--- src/rtl/sprite_datapath_pkg.sv ---
// Shared game constants: screen and sprite geometry, pass op codes and the
// sprite datapath state encoding. The controller FSM imports this too.
package sprite_datapath_pkg;

  localparam int unsigned SCREEN_W = 160;
  localparam int unsigned SCREEN_H = 120;
  localparam int unsigned SPRITE_W = 4;
  localparam int unsigned SPRITE_H = 4;

  localparam logic [1:0] OP_DRAW  = 2'b00;
  localparam logic [1:0] OP_ERASE = 2'b01;

  localparam logic [1:0] ST_IDLE = 2'd0;
  localparam logic [1:0] ST_RUN  = 2'd1;
  localparam logic [1:0] ST_DONE = 2'd2;

endpackage

--- src/rtl/sprite_scan_counter.sv ---
// 4-bit pixel scan counter for the 4x4 sprite, with synchronous clear
// (priority over enable) and a terminal-count flag at 15.
module sprite_scan_counter (
  input  logic       clk,
  input  logic       reset_n,
  input  logic       en,
  input  logic       clr,
  output logic [3:0] cnt,
  output logic       tc
);

  // Pixel index register.
  always_ff @(posedge clk or negedge reset_n) begin
    if (!reset_n) begin
      cnt <= 4'd0;
    end else if (clr) begin
      cnt <= 4'd0;
    end else if (en) begin
      cnt <= cnt + 4'd1;
    end
  end

  assign tc = (cnt == 4'hF);

endmodule

--- src/rtl/sprite_datapath.sv ---
// Sprite datapath: keeps the bouncing sprite origin and, on request, scans the
// 4x4 sprite out to the VGA adapter as a draw or erase pass, one pixel per cycle.
module sprite_datapath
  import sprite_datapath_pkg::*;
#(
  parameter int unsigned X_MAX  = SCREEN_W - SPRITE_W,
  parameter int unsigned Y_MAX  = SCREEN_H - SPRITE_H,
  parameter int unsigned X_INIT = 80,
  parameter int unsigned Y_INIT = 60,
  parameter logic [2:0]  COLOUR = 3'b100
) (
  input  logic       clk,
  input  logic       reset_n,
  input  logic       datapath_en,
  input  logic [1:0] op,
  input  logic       load_coord,
  output logic [7:0] x,
  output logic [6:0] y,
  output logic [2:0] colour,
  output logic       plot,
  output logic       done,
  output logic       touch_edge
);

  localparam logic [7:0] X_LIM   = 8'(X_MAX);
  localparam logic [6:0] Y_LIM   = 7'(Y_MAX);
  localparam logic [7:0] X_START = 8'(X_INIT);
  localparam logic [6:0] Y_START = 7'(Y_INIT);

  logic [1:0] state_q, state_d;
  logic [1:0] op_q, op_sel;
  logic [7:0] x_pos_q, x_pos_d;
  logic [6:0] y_pos_q, y_pos_d;
  logic       dir_x_q, dir_x_d;
  logic       dir_y_q, dir_y_d;
  logic [3:0] cnt;
  logic       cnt_tc;
  logic [3:0] pix_idx;
  logic       start, move;

  assign start = (state_q == ST_IDLE) && datapath_en;
  // A start wins over a coincident load_coord.
  assign move  = (state_q == ST_IDLE) && !datapath_en && load_coord;

  sprite_scan_counter u_scan_counter (
    .clk     (clk),
    .reset_n (reset_n),
    .en      ((state_q == ST_RUN) && !cnt_tc),
    .clr     (start),
    .cnt     (cnt),
    .tc      (cnt_tc)
  );

  // Outputs are registered, so they are loaded with the pixel that will be
  // current in the next cycle: pixel 0 on the start edge, cnt+1 afterwards.
  assign pix_idx = start ? 4'd0 : cnt + 4'd1;
  // op is latched on the start edge; later changes are ignored.
  assign op_sel  = (state_q == ST_IDLE) ? op : op_q;

  // Pass sequencing: IDLE -> RUN (16 pixels) -> DONE until enable drops.
  always_comb begin
    state_d = state_q;
    case (state_q)
      ST_IDLE: if (datapath_en) state_d = ST_RUN;
      ST_RUN:  if (cnt_tc) state_d = ST_DONE;
      ST_DONE: if (!datapath_en) state_d = ST_IDLE;
      default: state_d = ST_IDLE;
    endcase
  end

  // Next sprite origin and direction, each axis bouncing off its own limits.
  always_comb begin
    x_pos_d = x_pos_q;
    y_pos_d = y_pos_q;
    dir_x_d = dir_x_q;
    dir_y_d = dir_y_q;
    if (move) begin
      if (dir_x_q && (x_pos_q == X_LIM)) begin
        dir_x_d = 1'b0;
        x_pos_d = X_LIM - 8'd1;
      end else if (!dir_x_q && (x_pos_q == 8'd0)) begin
        dir_x_d = 1'b1;
        x_pos_d = 8'd1;
      end else begin
        x_pos_d = dir_x_q ? x_pos_q + 8'd1 : x_pos_q - 8'd1;
      end
      if (dir_y_q && (y_pos_q == Y_LIM)) begin
        dir_y_d = 1'b0;
        y_pos_d = Y_LIM - 7'd1;
      end else if (!dir_y_q && (y_pos_q == 7'd0)) begin
        dir_y_d = 1'b1;
        y_pos_d = 7'd1;
      end else begin
        y_pos_d = dir_y_q ? y_pos_q + 7'd1 : y_pos_q - 7'd1;
      end
    end
  end

  // State, latched op and sprite position.
  always_ff @(posedge clk or negedge reset_n) begin
    if (!reset_n) begin
      state_q <= ST_IDLE;
      op_q    <= OP_DRAW;
      x_pos_q <= X_START;
      y_pos_q <= Y_START;
      dir_x_q <= 1'b1;
      dir_y_q <= 1'b1;
    end else begin
      state_q <= state_d;
      if (start) op_q <= op;
      x_pos_q <= x_pos_d;
      y_pos_q <= y_pos_d;
      dir_x_q <= dir_x_d;
      dir_y_q <= dir_y_d;
    end
  end

  // Registered VGA pixel outputs and handshake flag.
  always_ff @(posedge clk or negedge reset_n) begin
    if (!reset_n) begin
      x      <= 8'd0;
      y      <= 7'd0;
      colour <= 3'b000;
      plot   <= 1'b0;
      done   <= 1'b0;
    end else begin
      plot <= (state_d == ST_RUN);
      done <= (state_d == ST_DONE);
      if (state_d == ST_RUN) begin
        x      <= x_pos_q + {6'd0, pix_idx[1:0]};
        y      <= y_pos_q + {5'd0, pix_idx[3:2]};
        colour <= (op_sel == OP_DRAW) ? COLOUR : 3'b000;
      end
    end
  end

  assign touch_edge = (x_pos_q == 8'd0) || (x_pos_q == X_LIM) ||
                      (y_pos_q == 7'd0) || (y_pos_q == Y_LIM);

endmodule

--- config.mk ---
export PLATFORM = asap7
export DESIGN_NAME = sprite_datapath
export DESIGN_NICKNAME = d
export VERILOG_FILES = /design/src/rtl/sprite_datapath_pkg.sv /design/src/rtl/sprite_scan_counter.sv /design/src/rtl/sprite_datapath.sv
export SDC_FILE = /design/constraint.sdc
export NUM_CORES = 1
export LEC_CHECK = 0
export ABC_CLOCK_PERIOD_IN_PS = 400
export BUFFER_PORTS_ARGS = -buffer_cell BUFx3_ASAP7_75t_R
export CELL_PAD_IN_SITES_DETAIL_PLACEMENT = 0
export CELL_PAD_IN_SITES_GLOBAL_PLACEMENT = 1
export CORE_UTILIZATION = 50
export CORNER = BC
export CTS_CLUSTER_DIAMETER = 20
export DETAILED_ROUTE_END_ITERATION = 8
export PLACE_DENSITY_LB_ADDON = 0.1
export SYNTH_ARGS = -nofsm -noshare
export SYNTH_HDL_FRONTEND = slang
export SYNTH_SLANG_ARGS = --single-unit
--- constraint.sdc ---
# times in ps, capacitances in fF
create_clock -name clk -period 400 [get_ports clk]
set_input_delay 20 -clock clk [delete_from_list [all_inputs] [get_ports clk]]
set_output_delay 20 -clock clk [all_outputs]
set_load 2 [all_outputs]
# Word-level counts from Yosys, hierarchy flattened
# Index checks and enable logic that the tools add are counted.
# word_totals
reg_bits	45
input_bits	6
out_inout_bits	21
wordCells	69
# op_classes
addsub	7
eq_ne	7
mux	19
n_reduce_logical	24
# ops
op	n
8-bit 2-to-1 mux	3
7-bit 2-to-1 mux	3
4-bit 2-to-1 mux	3
8-bit by 1-bit adder with 8-bit output (second input constant)	1
8-bit by 2-bit adder with 8-bit output	1
8-bit == test (second input constant)	1
1-bit logical AND	8
8-bit zero test	1
2-bit 2-to-1 mux	4
8-bit by 1-bit subtractor with 8-bit output (second input constant)	1
7-bit by 1-bit adder with 7-bit output (second input constant)	1
7-bit by 2-bit adder with 7-bit output	1
7-bit == test (second input constant)	1
7-bit zero test	1
7-bit by 1-bit subtractor with 7-bit output (second input constant)	1
2-bit case mux with 3 select lines	1
2-bit nonzero test	3
4-bit by 1-bit adder with 4-bit output (second input constant)	1
2-bit by 1-bit == test with 1-bit output (second input constant)	2
2-bit == test (second input constant)	2
4-bit == test (second input constant)	1
1-bit zero test	4
2-bit zero test	2
1-bit 2-to-1 mux	4
other kinds (3)	6

# Logic depth before layout (Yosys ltp)
# Gate-level depths: netlist of the first run.
# logic_depth
word_depth	5
ltp_mapped	11
ltp_nobuf	10

# By module
# From an unflattened synthesis of the first run, not the netlist that was laid out.
# unflattened
hier_cells	306
area_unflattened_um2	40.066
# by_module_without_submodules
mod	instances	cells_each	area_each_um2	seq_area_each_um2
sprite_datapath	1	282	36.960	14.026
sprite_scan_counter	1	24	3.106	1.516

# Least setup slack after synthesis of the first run
# Ideal clock, no wire load.
# synth_timing
kind	reg2reg
startpoint	reg done (netlist name)
endpoint	reg y[6]
setup_time_ps	14.6
t_arrival_ps	263.6
required_time_ps	385.4
setup_slack_ps	121.7
stages_incl_launch_ff	11
path_buffers	1
period_less_slack_ps	278.3
path_cell_list	DFFASRHQNx1 -> AND3x1 -> BUFx2 -> OR3x1 -> OR2x2 -> FAx1 -> INVx1 -> OR5x1 -> XNOR2x2 -> AND2x2 -> AO21x2
# synth_rtl
item	line_no	text
end signal: assignment	sprite_datapath.sv:131	y <= y_pos_q + {5'd0, pix_idx[3:2]};
end: declaration	sprite_datapath.sv:18	output logic [6:0] y,

==> impl_results.html, run 1 <==
<table>
<tr><th>Metric</th><th>Value</th></tr>
<tr><th colspan="2">Run status</th></tr>
<tr><td>Outcome</td><td>finished, final reports clean</td></tr>
<tr><th colspan="2">Floorplanning</th></tr>
<tr><td>Die area</td><td>~120 sq um</td></tr>
<tr><td>Number of placed I/O pins</td><td>27</td></tr>
<tr><td>Effective utilization at floorplan</td><td>51.5%</td></tr>
<tr><td>Area of the core</td><td>76.0 sq um</td></tr>
<tr><td>Die outline height</td><td>10.9 um</td></tr>
<tr><td>Horiz. Die Dim</td><td>10.9 um</td></tr>
<tr><td>Number of rows in the core area</td><td>32</td></tr>
<tr><th colspan="2">STA</th></tr>
<tr><td>Worst max-slew margin expressed relative to the limit</td><td>roughly two thirds</td></tr>
<tr><td>Post-layout min period</td><td>308 ps</td></tr>
<tr><td>Count of final setup violators</td><td>0</td></tr>
<tr><td>Number of failing hold endpoints at the final stage</td><td>0</td></tr>
<tr><td>Highest achievable clock rate</td><td>3250 MHz</td></tr>
<tr><td>Worst clock skew on the final layout</td><td>3.05 ps</td></tr>
<tr><td>Final Max Tran Viols</td><td>0</td></tr>
<tr><td>Final hold slack</td><td>1.16 ps</td></tr>
<tr><td>Tcrit/Tclk final</td><td>76.9%</td></tr>
<tr><td>Total Neg Setup Slack</td><td>0 ps</td></tr>
<tr><td>Transition time of the tightest slew-check pin</td><td>106 ps</td></tr>
<tr><td>RSZ-0062 raised after global routing</td><td>false</td></tr>
<tr><th colspan="2">Critical path</th></tr>
<tr><td>Startpoint type of the worst setup path</td><td>flip-flop</td></tr>
<tr><td>Startpoint of the lowest-slack register-to-register path</td><td>plot</td></tr>
<tr><td>Crit end category</td><td>flip-flop</td></tr>
<tr><td>R2r worst-path depth</td><td>9</td></tr>
<tr><td>CP startpoint</td><td>plot</td></tr>
<tr><td>Crit Reg-Reg Endpoint</td><td>y[6]</td></tr>
<tr><td>Classification of the worst setup path</td><td>reg2reg</td></tr>
<tr><td>Reg2reg setup slack</td><td>between 90 and 100 ps</td></tr>
<tr><td>Top fanout value on the critical path</td><td>10</td></tr>
<tr><td>Data required time at the worst endpoint</td><td>roughly 430 ps</td></tr>
<tr><td>Endpoint arrival time on the critical path</td><td>around 330 ps</td></tr>
<tr><th colspan="2">Synth</th></tr>
<tr><td>Fraction of the mapped netlist area in simple logic gates</td><td>24.1%</td></tr>
<tr><td>Cell types occupying the most area after synthesis</td><td>DFFASRHQNx1_ASAP7_75t_R, XNOR2x2_ASAP7_75t_R, NOR2x1_ASAP7_75t_R</td></tr>
<tr><td>Cell count after synthesis</td><td>288</td></tr>
<tr><td>Synthesized flop and latch total</td><td>41</td></tr>
<tr><td>Xor/xnor share of the synthesized area</td><td>6.14%</td></tr>
<tr><td>Cell variety after synth</td><td>36</td></tr>
<tr><td>Post-synthesis cell area</td><td>approximately 39 sq um</td></tr>
<tr><td>Primary FF master, synth</td><td>DFFASRHQNx1_ASAP7_75t_R</td></tr>
<tr><td>Post-synthesis area per instance</td><td>0.136 sq um</td></tr>
<tr><td>Dominant cell type by area after synthesis</td><td>DFFASRHQNx1_ASAP7_75t_R</td></tr>
<tr><td>Area share of the leading cell type in the synthesized netlist</td><td>39.7%</td></tr>
<tr><td>Count leader, synth</td><td>DFFASRHQNx1_ASAP7_75t_R</td></tr>
<tr><td>Combinational family with the most area after synthesis</td><td>simple AND/OR/NAND/NOR gates</td></tr>
<tr><td>Complex-gate fraction of the synthesized area</td><td>18.3%</td></tr>
<tr><td>Share of flip-flops with an asynchronous set or reset after synthesis</td><td>100%</td></tr>
<tr><td>Fraction of the yosys area taken by sequential cells</td><td>39.7%</td></tr>
<tr><td>Post-synth top cells</td><td>DFFASRHQNx1_ASAP7_75t_R, INVx1_ASAP7_75t_R, NOR2x1_ASAP7_75t_R, AO21x1_ASAP7_75t_R, AND2x2_ASAP7_75t_R</td></tr>
<tr><td>Number of warnings issued by yosys</td><td>1</td></tr>
<tr><td>Arithmetic-cell share of the synthesized area counting full adders, half adders and majority gates</td><td>2.60%</td></tr>
<tr><th colspan="2">Routing</th></tr>
<tr><td>Number of DRC violations after detailed routing</td><td>0</td></tr>
<tr><td>Via count normalized by instance count</td><td>6.45</td></tr>
<tr><td>Remaining antenna violation count</td><td>0</td></tr>
<tr><td>First-pass iteration count of the detailed router</td><td>3</td></tr>
<tr><td>Final routed wire length divided by cell count</td><td>1.63 um</td></tr>
<tr><td>Count of routing violations after the opening detailed-route iteration</td><td>75</td></tr>
<tr><td>Routed vias</td><td>2643</td></tr>
<tr><td>Routed WL</td><td>670 um</td></tr>
<tr><th colspan="2">Finish</th></tr>
<tr><td>Share of layout cells above drive strength 1</td><td>29.2%</td></tr>
<tr><td>Final cell count without fillers</td><td>410</td></tr>
<tr><td>Layout overhead on the synthesized area</td><td>13.4%</td></tr>
<tr><td>Post-layout nets</td><td>~360</td></tr>
<tr><td>Final antenna diode count</td><td>0</td></tr>
<tr><th colspan="2">Power and ir drop</th></tr>
<tr><td>Overall power after layout</td><td>1.08 mW</td></tr>
<tr><td>Pwr/cell area</td><td>24300 mW/mm^2</td></tr>
<tr><td>Sequential power share</td><td>33.8%</td></tr>
<tr><td>Share of power burned in combinational logic</td><td>about 56%</td></tr>
<tr><td>Leakage power of the design</td><td>23.0 nW</td></tr>
<tr><td>Internal power</td><td>651 uW</td></tr>
<tr><td>Clock power share</td><td>9.9%</td></tr>
<tr><td>Switch share</td><td>39.8%</td></tr>
<tr><td>Largest vdd supply drop</td><td>0.00463 V</td></tr>
<tr><td>Switching power total</td><td>430 uW</td></tr>
<tr><th colspan="2">CTS</th></tr>
<tr><td>Clock-pin slew of the registers on the worst-case setup and hold paths</td><td>28 ps</td></tr>
<tr><td>H-tree Lvls</td><td>2</td></tr>
<tr><td>Number of buffers on the longest clock path</td><td>2</td></tr>
<tr><td>Sink Count</td><td>41</td></tr>
<tr><td>Number of clock buffers inserted by TritonCTS</td><td>5</td></tr>
<tr><td>Setup fix buffers added after clock tree synthesis</td><td>0</td></tr>
<tr><td>Cell chosen for the clock root</td><td>BUFx2_ASAP7_75t_R</td></tr>
<tr><td>Clock insertion delay at the later pin of the skew report</td><td>between 30 and 40 ps</td></tr>
<tr><td>CTS tree</td><td>built</td></tr>
<tr><th colspan="2">Job</th></tr>
<tr><td>Max-Cap Viols</td><td>0</td></tr>
<tr><th colspan="2">Worst hold path</th></tr>
<tr><td>Min-Delay Path Class</td><td>in2async</td></tr>
<tr><th colspan="2">Place</th></tr>
<tr><td>Placer's final routability congestion estimate</td><td>0.514</td></tr>
<tr><td>Placed wire-length estimate after detailed placement</td><td>between 400 and 500 um</td></tr>
<tr><td>Port bufs</td><td>24</td></tr>
<tr><td>Inst Count DP</td><td>398</td></tr>
<tr><th colspan="2">GRT</th></tr>
<tr><td>Total track usage</td><td>7.24%</td></tr>
<tr><td>Total global routing overflow</td><td>0</td></tr>
<tr><td>First-pass GRT wire length</td><td>1150 um</td></tr>
<tr><td>Pin count of the biggest net entering global routing</td><td>42</td></tr>
<tr><td>Via count of the first global-routing pass</td><td>around 2400</td></tr>
</table>
==> final cells by class <==
cell class	instances	area (sq um)
well taps	64	1.87
fillers	468	31.6
tie cells	43	1.88
multi-input cells	186	20.0
inverters	40	1.79
clock buffers	8	0.948
flip-flops and latches	41	15.5
repair buffers	28	2.39
==> sequential cells by signal, summed over array words and instances, names as in the netlist <==
name and flops:
x 8, x_pos_q 8, y 7, y_pos_q 7
u_scan_counter.cnt 4, op_q 2, colour 1, dir_x_q 1
dir_y_q 1, done 1, plot 1
==> placed cells by master, fill, tap and decap left out, types with 3 or more instances in the layout <==
cell type / count
BUFx2_ASAP7_75t_R: 9
AND4x1_ASAP7_75t_R: 11
BUFx3_ASAP7_75t_R: 24
AOI21x1_ASAP7_75t_R: 5
OR5x1_ASAP7_75t_R: 3
INVx2_ASAP7_75t_R: 3
TIEHIx1_ASAP7_75t_R: 41
AO21x2_ASAP7_75t_R: 8
FAx1_ASAP7_75t_R: 5
OA21x2_ASAP7_75t_R: 14
NAND2x1_ASAP7_75t_R: 8
OR3x1_ASAP7_75t_R: 9
AO22x1_ASAP7_75t_R: 3
XNOR2x2_ASAP7_75t_R: 13
INVx1_ASAP7_75t_R: 37
OR4x1_ASAP7_75t_R: 6
NAND3x1_ASAP7_75t_R: 4
OAI22x1_ASAP7_75t_R: 4
OAI21x1_ASAP7_75t_R: 5
AO21x1_ASAP7_75t_R: 21
NOR2x1_ASAP7_75t_R: 23
AND3x1_ASAP7_75t_R: 13
AND2x2_ASAP7_75t_R: 15
DFFASRHQNx1_ASAP7_75t_R: 41
OR2x2_ASAP7_75t_R: 6
==> metrics by stage <==
step / util [%] / instance area [sq um] / setup slack (ps)
after floorplan: - / 41.0 / 122
after global placement: 56.8 / 43.2 / 102
after detailed placement: 56.8 / 43.2 / 96.9
after CTS: 58.5 / 44.5 / 92.4
after global routing: 58.5 / 44.5 / 82.8
final: 58.5 / 44.5 / 92.4
==> critical path: stages, from the launching register on <==
cell and delay (ps):
DFFASRHQNx1_ASAP7_75t_R 71, AND3x1_ASAP7_75t_R 41, OR3x1_ASAP7_75t_R 37, OR2x2_ASAP7_75t_R 22, FAx1_ASAP7_75t_R 27, INVx1_ASAP7_75t_R 14, OR5x1_ASAP7_75t_R 35, XNOR2x2_ASAP7_75t_R 21
AND2x2_ASAP7_75t_R 14, AO21x2_ASAP7_75t_R 12
==> power groups by stage <==
stage               combinational, mW  clock, mW  sequential (mW)
floorplan                       0.600          0            0.316
global placement                0.608          0            0.369
detailed placement              0.609          0            0.370
CTS                             0.612      0.109            0.365
global route                    0.641      0.113            0.373
finish                          0.609      0.107            0.365
==> timing repair <==
item,4_1_cts,5_1_grt
endpoints found under the hold margin,36,0
hold buffers,4,0
gates resized for setup,0,0
setup endpoints to repair,0,0
==> kinds of logic after synthesis <==
kind of cell             after synthesis
adder cells (fa/ha/maj)                5
AO/OA/AOI/OAI                         66
other                                  2
flip-flops                            41
buffers and inverters                 59
XOR/XNOR                              15
AND/OR/NAND/NOR                      100
==> routing by layer <==
layer  vias to the layer above  track usage, %  routed length [um]
M3                         120            13.6                 314
M5                           0            1.88                  15
M4                          21            1.71                  46
M7                           -               0                   0
M1                        1016               -                   -
M2                        1486            18.4                 294
M6                           0               0                   0
==> worst max-delay path by stage <==
stage,end,slack (ps),cells after the start
floorplan,y[6],122,10
global placement,y[6],102,9
detailed placement,y[6],97,9
CTS,y[6],92,9
global route,y[6],83,9
finish,y[6],92,9
Power figures use the tool's default switching activity.
==> inputs of run 2 (changes only) <==
ABC_CLOCK_PERIOD_IN_PS = 309   (was 400)
CORE_UTILIZATION = 48   (was 50)
clock period = 309 ps   (was 400 ps; I/O delays follow)
==> run 2 against run 1 <==
Clock power rose by 10%; clock skew is 0.75 ps higher; fmax up 11%; sequential cell count unchanged; via count up 1.5%; final cell count increased by 2.9%; combinational power increased by 34%; global-route usage grew 0.068 points.
==> impl_results.html, run 2 (synthesis results as in run 1) <==
<table>
<tr><th>Metric</th><th>Value</th></tr>
<tr><th colspan="2">Run status</th></tr>
<tr><td>Outcome</td><td>finished, final reports clean</td></tr>
<tr><th colspan="2">Routing</th></tr>
<tr><td>Final routed wire length divided by cell count</td><td>1.65 um</td></tr>
<tr><td>Count of routing violations after the opening detailed-route iteration</td><td>between 90 and 100</td></tr>
<tr><td>Routed vias</td><td>approximately 2700</td></tr>
<tr><td>Routed WL</td><td>695 um</td></tr>
<tr><td>First-pass iteration count of the detailed router</td><td>2</td></tr>
<tr><td>Remaining antenna violation count</td><td>0</td></tr>
<tr><td>Via count normalized by instance count</td><td>6.36</td></tr>
<tr><td>Number of DRC violations after detailed routing</td><td>0</td></tr>
<tr><th colspan="2">Floorplanning</th></tr>
<tr><td>Effective utilization at floorplan</td><td>49.1%</td></tr>
<tr><td>Number of placed I/O pins</td><td>27</td></tr>
<tr><td>Area of the core</td><td>79.9 sq um</td></tr>
<tr><td>Number of rows in the core area</td><td>33</td></tr>
<tr><td>Die area</td><td>roughly 120 sq um</td></tr>
<tr><td>Die outline height</td><td>approximately 11 um</td></tr>
<tr><td>Horiz. Die Dim</td><td>11.0 um</td></tr>
<tr><th colspan="2">CTS</th></tr>
<tr><td>Number of clock buffers inserted by TritonCTS</td><td>5</td></tr>
<tr><td>Sink Count</td><td>41</td></tr>
<tr><td>Setup fix buffers added after clock tree synthesis</td><td>0</td></tr>
<tr><td>Clock-pin slew of the registers on the worst-case setup and hold paths</td><td>30 ps</td></tr>
<tr><td>Count of instances resized after the clock tree is built</td><td>0</td></tr>
<tr><td>Number of buffers on the longest clock path</td><td>2</td></tr>
<tr><td>Cell chosen for the clock root</td><td>BUFx2_ASAP7_75t_R</td></tr>
<tr><td>H-tree Lvls</td><td>2</td></tr>
<tr><td>CTS tree</td><td>built</td></tr>
<tr><td>Clock insertion delay at the later pin of the skew report</td><td>40 ps</td></tr>
<tr><th colspan="2">STA</th></tr>
<tr><td>Count of final setup violators</td><td>0</td></tr>
<tr><td>Post-layout min period</td><td>278 ps</td></tr>
<tr><td>Worst clock skew on the final layout</td><td>3.80 ps</td></tr>
<tr><td>Number of failing hold endpoints at the final stage</td><td>0</td></tr>
<tr><td>Final hold slack</td><td>6.69 ps</td></tr>
<tr><td>Total Neg Setup Slack</td><td>0 ps</td></tr>
<tr><td>Tcrit/Tclk final</td><td>89.9%</td></tr>
<tr><td>Transition time of the tightest slew-check pin</td><td>86.2 ps</td></tr>
<tr><td>Final Max Tran Viols</td><td>0</td></tr>
<tr><td>Highest achievable clock rate</td><td>approximately 3600 MHz</td></tr>
<tr><td>Worst max-slew margin expressed relative to the limit</td><td>around 73%</td></tr>
<tr><td>RSZ-0062 raised after global routing</td><td>false</td></tr>
<tr><th colspan="2">Critical path</th></tr>
<tr><td>Crit end category</td><td>flip-flop</td></tr>
<tr><td>Startpoint type of the worst setup path</td><td>flip-flop</td></tr>
<tr><td>Classification of the worst setup path</td><td>reg2reg</td></tr>
<tr><td>Top fanout value on the critical path</td><td>5</td></tr>
<tr><td>Reg2reg setup slack</td><td>31 ps</td></tr>
<tr><td>Endpoint arrival time on the critical path</td><td>306 ps</td></tr>
<tr><td>Data required time at the worst endpoint</td><td>337 ps</td></tr>
<tr><th colspan="2">Place</th></tr>
<tr><td>Inst Count DP</td><td>slightly above 400</td></tr>
<tr><td>Area after detailed placement</td><td>43.7 sq um</td></tr>
<tr><td>Port bufs</td><td>24</td></tr>
<tr><td>Placer's final routability congestion estimate</td><td>0.537</td></tr>
<tr><td>Placed wire-length estimate after detailed placement</td><td>493 um</td></tr>
<tr><th colspan="2">Power and ir drop</th></tr>
<tr><td>Largest vdd supply drop</td><td>0.00618 V</td></tr>
<tr><td>Leakage power of the design</td><td>23.5 nW</td></tr>
<tr><td>Overall power after layout</td><td>1.39 mW</td></tr>
<tr><td>Pwr/cell area</td><td>30800 mW/mm^2</td></tr>
<tr><th colspan="2">GRT</th></tr>
<tr><td>Via count of the first global-routing pass</td><td>2506</td></tr>
<tr><td>Total global routing overflow</td><td>0</td></tr>
<tr><td>First-pass GRT wire length</td><td>1170 um</td></tr>
<tr><td>Total track usage</td><td>7.31%</td></tr>
<tr><td>Pin count of the biggest net entering global routing</td><td>25</td></tr>
<tr><th colspan="2">Finish</th></tr>
<tr><td>Final antenna diode count</td><td>0</td></tr>
<tr><td>Post-layout nets</td><td>approximately 370</td></tr>
<tr><td>Layout overhead on the synthesized area</td><td>15.1%</td></tr>
<tr><td>Post-route cell area</td><td>45.1 sq um</td></tr>
<tr><td>Top library cells by usage in the layout, fill and taps aside</td><td>DFFASRHQNx1_ASAP7_75t_R, TIEHIx1_ASAP7_75t_R, INVx1_ASAP7_75t_R</td></tr>
<tr><td>Fill cell instance count of the final layout</td><td>493</td></tr>
<tr><td>Share of layout cells above drive strength 1</td><td>31.2%</td></tr>
<tr><td>Final cell count without fillers</td><td>between 400 and 500</td></tr>
<tr><td>Largest registers</td><td>x x8, x_pos_q x8</td></tr>
<tr><th colspan="2">Job</th></tr>
<tr><td>Max-Cap Viols</td><td>0</td></tr>
<tr><th colspan="2">Worst hold path</th></tr>
<tr><td>Min-Delay Path Class</td><td>in2reg</td></tr>
</table>
-- run 2: timing repair --
item / CTS / global route
hold endpoints to repair: 40 / 1
hold buffers: 8 / 1
setup endpoints to repair: 0 / 0
-- run 2: final timing paths --
check	startpoint	endpoint	depth (start not counted)
setup / recovery	u_scan_counter.cnt[0]	y[6]	9
hold / removal	datapath_en	u_scan_counter.cnt[0]	4
setup reg to reg	u_scan_counter.cnt[0]	y[6]	9
hold reg to reg	colour[2]	colour[2]	1
max in group asynchronous	reset_n	x_pos_q[3]	5
min in group asynchronous	reset_n	u_scan_counter.cnt[3]	4
-- run 2: critical path: stages (launching register included) --
cell and delay, ps:
DFFASRHQNx1_ASAP7_75t_R 59, OR3x2_ASAP7_75t_R 36, AND2x2_ASAP7_75t_R 17, OR3x1_ASAP7_75t_R 25
FAx1_ASAP7_75t_R 32, INVx1_ASAP7_75t_R 14, OR5x1_ASAP7_75t_R 35, XNOR2x2_ASAP7_75t_R 21
AND2x2_ASAP7_75t_R 14, AO21x2_ASAP7_75t_R 11
-- run 2: cell type report --
type / instances / area, sq um / share of cell area [%]
tie cells: 43 / 1.88 / 4.17
multi-input cells: 186 / 20.0 / 44.4
clock buffers: 6 / 0.598 / 1.33
clock inverters: 2 / 0.146 / 0.323
inverters: 40 / 1.79 / 3.98
repair buffers: 38 / 3.19 / 7.08
flip-flops and latches: 41 / 15.5 / 34.5
well taps: 66 / 1.92 / 4.27
-- run 2: metrics by stage --
stage	setup WS (ps)	utilization (%)
6_report	31.3	56.5
5_1_grt	23.5	56.5
4_1_cts	29.8	56.4
3_5_place_dp	36.2	54.7
3_3_place_gp	39.8	54.7
2_1_floorplan	30.7	-
-- run 2: routing by layer --
metal  share of wire [%]  wire, um  up-vias  track usage, %
M7                     0         0        -               0
M6                     0         0        0               0
M5                   2.4        17        0            2.08
M4                   6.8        47       21            1.48
M3                    47       328      117            14.4
M2                    43       301     1507            17.8
M1                     -         -     1038               -
-- run 2: report_power, final --
part | total (mW) | switching (mW) | internal [mW]
Clock | 0.118 | 0.0705 | 0.0477
Combinational | 0.818 | 0.369 | 0.449
Sequential | 0.454 | 0.124 | 0.330
==> inputs of run 3 (changes only) <==
REMOVE_ABC_BUFFERS = 1   (was unset)
==> run 3 against run 2 <==
Final cell count shrank 0.47%; die area stayed put; clock skew increased by 0.60 ps; fmax hardly changed; sequential share of layout area increased by 0.17 points; sequential cell count stayed put; largest cell class unchanged; final area shrank 0.48%; total power decreased by 0.78%; critical path depth stayed put.
==> impl_results.html, run 3 (synthesis results as in run 1) <==
<table>
<tr><th>Metric</th><th>Value</th></tr>
<tr><th colspan="2">CTS</th></tr>
<tr><td>Setup fix buffers added after clock tree synthesis</td><td>0</td></tr>
<tr><td>Number of buffers on the longest clock path</td><td>2</td></tr>
<tr><td>Clock-pin slew of the registers on the worst-case setup and hold paths</td><td>between 20 and 30 ps</td></tr>
<tr><td>H-tree Lvls</td><td>2</td></tr>
<tr><td>CTS tree</td><td>built</td></tr>
<tr><td>Cell chosen for the clock root</td><td>BUFx2_ASAP7_75t_R</td></tr>
<tr><td>Count of instances resized after the clock tree is built</td><td>0</td></tr>
<tr><td>Clock insertion delay at the later pin of the skew report</td><td>40 ps</td></tr>
<tr><td>Number of clock buffers inserted by TritonCTS</td><td>5</td></tr>
<tr><td>Sink Count</td><td>41</td></tr>
<tr><th colspan="2">STA</th></tr>
<tr><td>Post-layout min period</td><td>278 ps</td></tr>
<tr><td>Worst clock skew on the final layout</td><td>4.40 ps</td></tr>
<tr><td>Transition time of the tightest slew-check pin</td><td>91.0 ps</td></tr>
<tr><td>Number of failing hold endpoints at the final stage</td><td>0</td></tr>
<tr><td>Count of final setup violators</td><td>0</td></tr>
<tr><td>RSZ-0062 raised after global routing</td><td>false</td></tr>
<tr><td>Tcrit/Tclk final</td><td>89.9%</td></tr>
<tr><td>Total Neg Setup Slack</td><td>0 ps</td></tr>
<tr><td>Final Max Tran Viols</td><td>0</td></tr>
<tr><td>Worst max-slew margin expressed relative to the limit</td><td>71.6%</td></tr>
<tr><td>Highest achievable clock rate</td><td>3600 MHz</td></tr>
<tr><th colspan="2">GRT</th></tr>
<tr><td>Total global routing overflow</td><td>0</td></tr>
<tr><td>Via count of the first global-routing pass</td><td>2469</td></tr>
<tr><td>Pin count of the biggest net entering global routing</td><td>36</td></tr>
<tr><td>Total track usage</td><td>6.94%</td></tr>
<tr><td>First-pass GRT wire length</td><td>1120 um</td></tr>
<tr><th colspan="2">Power and ir drop</th></tr>
<tr><td>Internal power</td><td>820 uW</td></tr>
<tr><td>Clock power share</td><td>7.9%</td></tr>
<tr><td>Switching power total</td><td>559 uW</td></tr>
<tr><td>Largest vdd supply drop</td><td>~0.0066 V</td></tr>
<tr><td>Leakage power of the design</td><td>23.3 nW</td></tr>
<tr><td>Sequential power share</td><td>roughly a third</td></tr>
<tr><td>Share of power burned in combinational logic</td><td>59.2%</td></tr>
<tr><td>Switch share</td><td>about two fifths</td></tr>
<tr><td>Pwr/cell area</td><td>30700 mW/mm^2</td></tr>
<tr><th colspan="2">Routing</th></tr>
<tr><td>Final routed wire length divided by cell count</td><td>1.60 um</td></tr>
<tr><td>Routed WL</td><td>672 um</td></tr>
<tr><td>Number of DRC violations after detailed routing</td><td>0</td></tr>
<tr><td>Count of routing violations after the opening detailed-route iteration</td><td>85</td></tr>
<tr><td>First-pass iteration count of the detailed router</td><td>3</td></tr>
<tr><td>Remaining antenna violation count</td><td>0</td></tr>
<tr><td>Routed vias</td><td>2644</td></tr>
<tr><td>Via count normalized by instance count</td><td>6.30</td></tr>
<tr><th colspan="2">Critical path</th></tr>
<tr><td>Startpoint of the lowest-slack register-to-register path</td><td>plot</td></tr>
<tr><td>Crit Reg-Reg Endpoint</td><td>y[6]</td></tr>
<tr><td>Startpoint type of the worst setup path</td><td>flip-flop</td></tr>
<tr><td>Crit end category</td><td>flip-flop</td></tr>
<tr><td>Endpoint arrival time on the critical path</td><td>305 ps</td></tr>
<tr><td>Chain of cells forming the critical path</td><td>AND3x1 -&gt; OR3x1 -&gt; OR2x2 -&gt; FAx1 -&gt; INVx1 -&gt; OR5x1 -&gt; XNOR2x2 -&gt; AND2x2 -&gt; AO21x2</td></tr>
<tr><td>Slowest library cell on the worst path</td><td>DFFASRHQNx1_ASAP7_75t_R</td></tr>
<tr><td>Data required time at the worst endpoint</td><td>336 ps</td></tr>
<tr><td>Stage delay of the slowest cell on the critical path</td><td>approximately 47 ps</td></tr>
<tr><td>R2r worst-path depth</td><td>9</td></tr>
<tr><td>Classification of the worst setup path</td><td>reg2reg</td></tr>
<tr><td>Top fanout value on the critical path</td><td>10</td></tr>
<tr><td>Reg2reg setup slack</td><td>31 ps</td></tr>
<tr><th colspan="2">Run status</th></tr>
<tr><td>Outcome</td><td>finished, final reports clean</td></tr>
<tr><th colspan="2">Floorplanning</th></tr>
<tr><td>Horiz. Die Dim</td><td>roughly 11 um</td></tr>
<tr><td>Number of placed I/O pins</td><td>27</td></tr>
<tr><td>Die area</td><td>between 100 and 150 sq um</td></tr>
<tr><td>Number of rows in the core area</td><td>33</td></tr>
<tr><td>Effective utilization at floorplan</td><td>49.1%</td></tr>
<tr><td>Die outline height</td><td>11.0 um</td></tr>
<tr><td>Area of the core</td><td>79.9 sq um</td></tr>
<tr><th colspan="2">Finish</th></tr>
<tr><td>Core utilization of the finished layout</td><td>56.2%</td></tr>
<tr><td>Share of layout cells above drive strength 1</td><td>30.8%</td></tr>
<tr><td>Post-layout nets</td><td>between 300 and 400</td></tr>
<tr><td>Final antenna diode count</td><td>0</td></tr>
<tr><td>Largest registers</td><td>x x8, x_pos_q x8</td></tr>
<tr><td>Layout overhead on the synthesized area</td><td>14.5%</td></tr>
<tr><td>Top library cells by usage in the layout, fill and taps aside</td><td>DFFASRHQNx1_ASAP7_75t_R, TIEHIx1_ASAP7_75t_R, INVx1_ASAP7_75t_R</td></tr>
<tr><th colspan="2">Job</th></tr>
<tr><td>Max-Cap Viols</td><td>0</td></tr>
<tr><th colspan="2">Place</th></tr>
<tr><td>Placer's final routability congestion estimate</td><td>approximately 0.5</td></tr>
<tr><td>Port bufs</td><td>24</td></tr>
<tr><td>Placed wire-length estimate after detailed placement</td><td>between 400 and 500 um</td></tr>
<tr><th colspan="2">Worst hold path</th></tr>
<tr><td>Min-Delay Path Class</td><td>in2async</td></tr>
</table>
run 3: changes by cell type in the layout (fill, tap and decap cells not counted), sizes merged:
cell and change:
INV -1, BUF -1
run 3: worst max-delay path: cells and delay by family, from the launching register on:
| family | cells | cell delay (ps) |
|---|---|---|
| simple gates | 5 | 141 |
| compound gates | 1 | 11 |
| flops | 1 | 47 |
| buf+inv | 1 | 14 |
| fa+ha+maj | 1 | 28 |
| xor+xnor | 1 | 21 |
run 3: final cells by class:
| cell class | count | area [sq um] |
|---|---|---|
| fill | 464 | 35.0 |
| multi-input combinational | 186 | 20.0 |
| sequential | 41 | 15.5 |
| timing repair buffer | 36 | 3.03 |
| tap | 66 | 1.92 |
| tie | 43 | 1.88 |
| inverter | 40 | 1.79 |
| clock buffer | 7 | 0.612 |
| clock inverter | 1 | 0.0729 |
run 3: per-layer routing:
layer  routed length [um]  track usage, %  vias up
M7                      0               0        -
M6                      0               0        0
M5                     17            1.71        0
M4                     45            1.61       21
M3                    324            13.8      110
M2                    284            16.7     1481
M1                      -               -     1032
run 3: per-stage QoR:
| step | instance area, sq um | hold WS (ps) | instances | total power, mW | setup slack [ps] |
|---|---|---|---|---|---|
| after global placement | 43.6 | 30.2 | 404 | 1.27 | 39.9 |
| after CTS | 44.9 | 7.20 | 420 | 1.39 | 32.5 |
| after floorplan | 39.2 | -10.3 | 310 | 1.14 | 20.5 |
| after detailed placement | 43.6 | 30.6 | 404 | 1.28 | 36.6 |
| after global routing | 44.9 | 7.12 | 420 | 1.44 | 20.8 |
| final | 44.9 | 6.32 | 420 | 1.38 | 31.3 |
run 3: power by group through the flow:
stage | Clock (mW) | Sequential, mW | Combinational [mW]
final | 0.109 | 0.454 | 0.816
after global routing | 0.117 | 0.463 | 0.856
after CTS | 0.111 | 0.454 | 0.821
after detailed placement | 0 | 0.461 | 0.816
after global placement | 0 | 0.460 | 0.813
after floorplan | 0 | 0.461 | 0.674
run 3: worst max-delay path by stage:
stage                           from   end  cells past startpoint
2_1_floorplan                   plot  y[6]                      9
3_3_place_gp   u_scan_counter.cnt[0]  y[6]                      9
3_5_place_dp                    done  y[6]                      9
4_1_cts                         done  y[6]                      9
5_1_grt                         done  y[6]                      9
6_report                        plot  y[6]                      9
run 3: repair_timing:
action	4_1_cts	5_1_grt
hold buffers	8	0
hold endpoints to repair	41	0
endpoints found under the setup margin	0	0
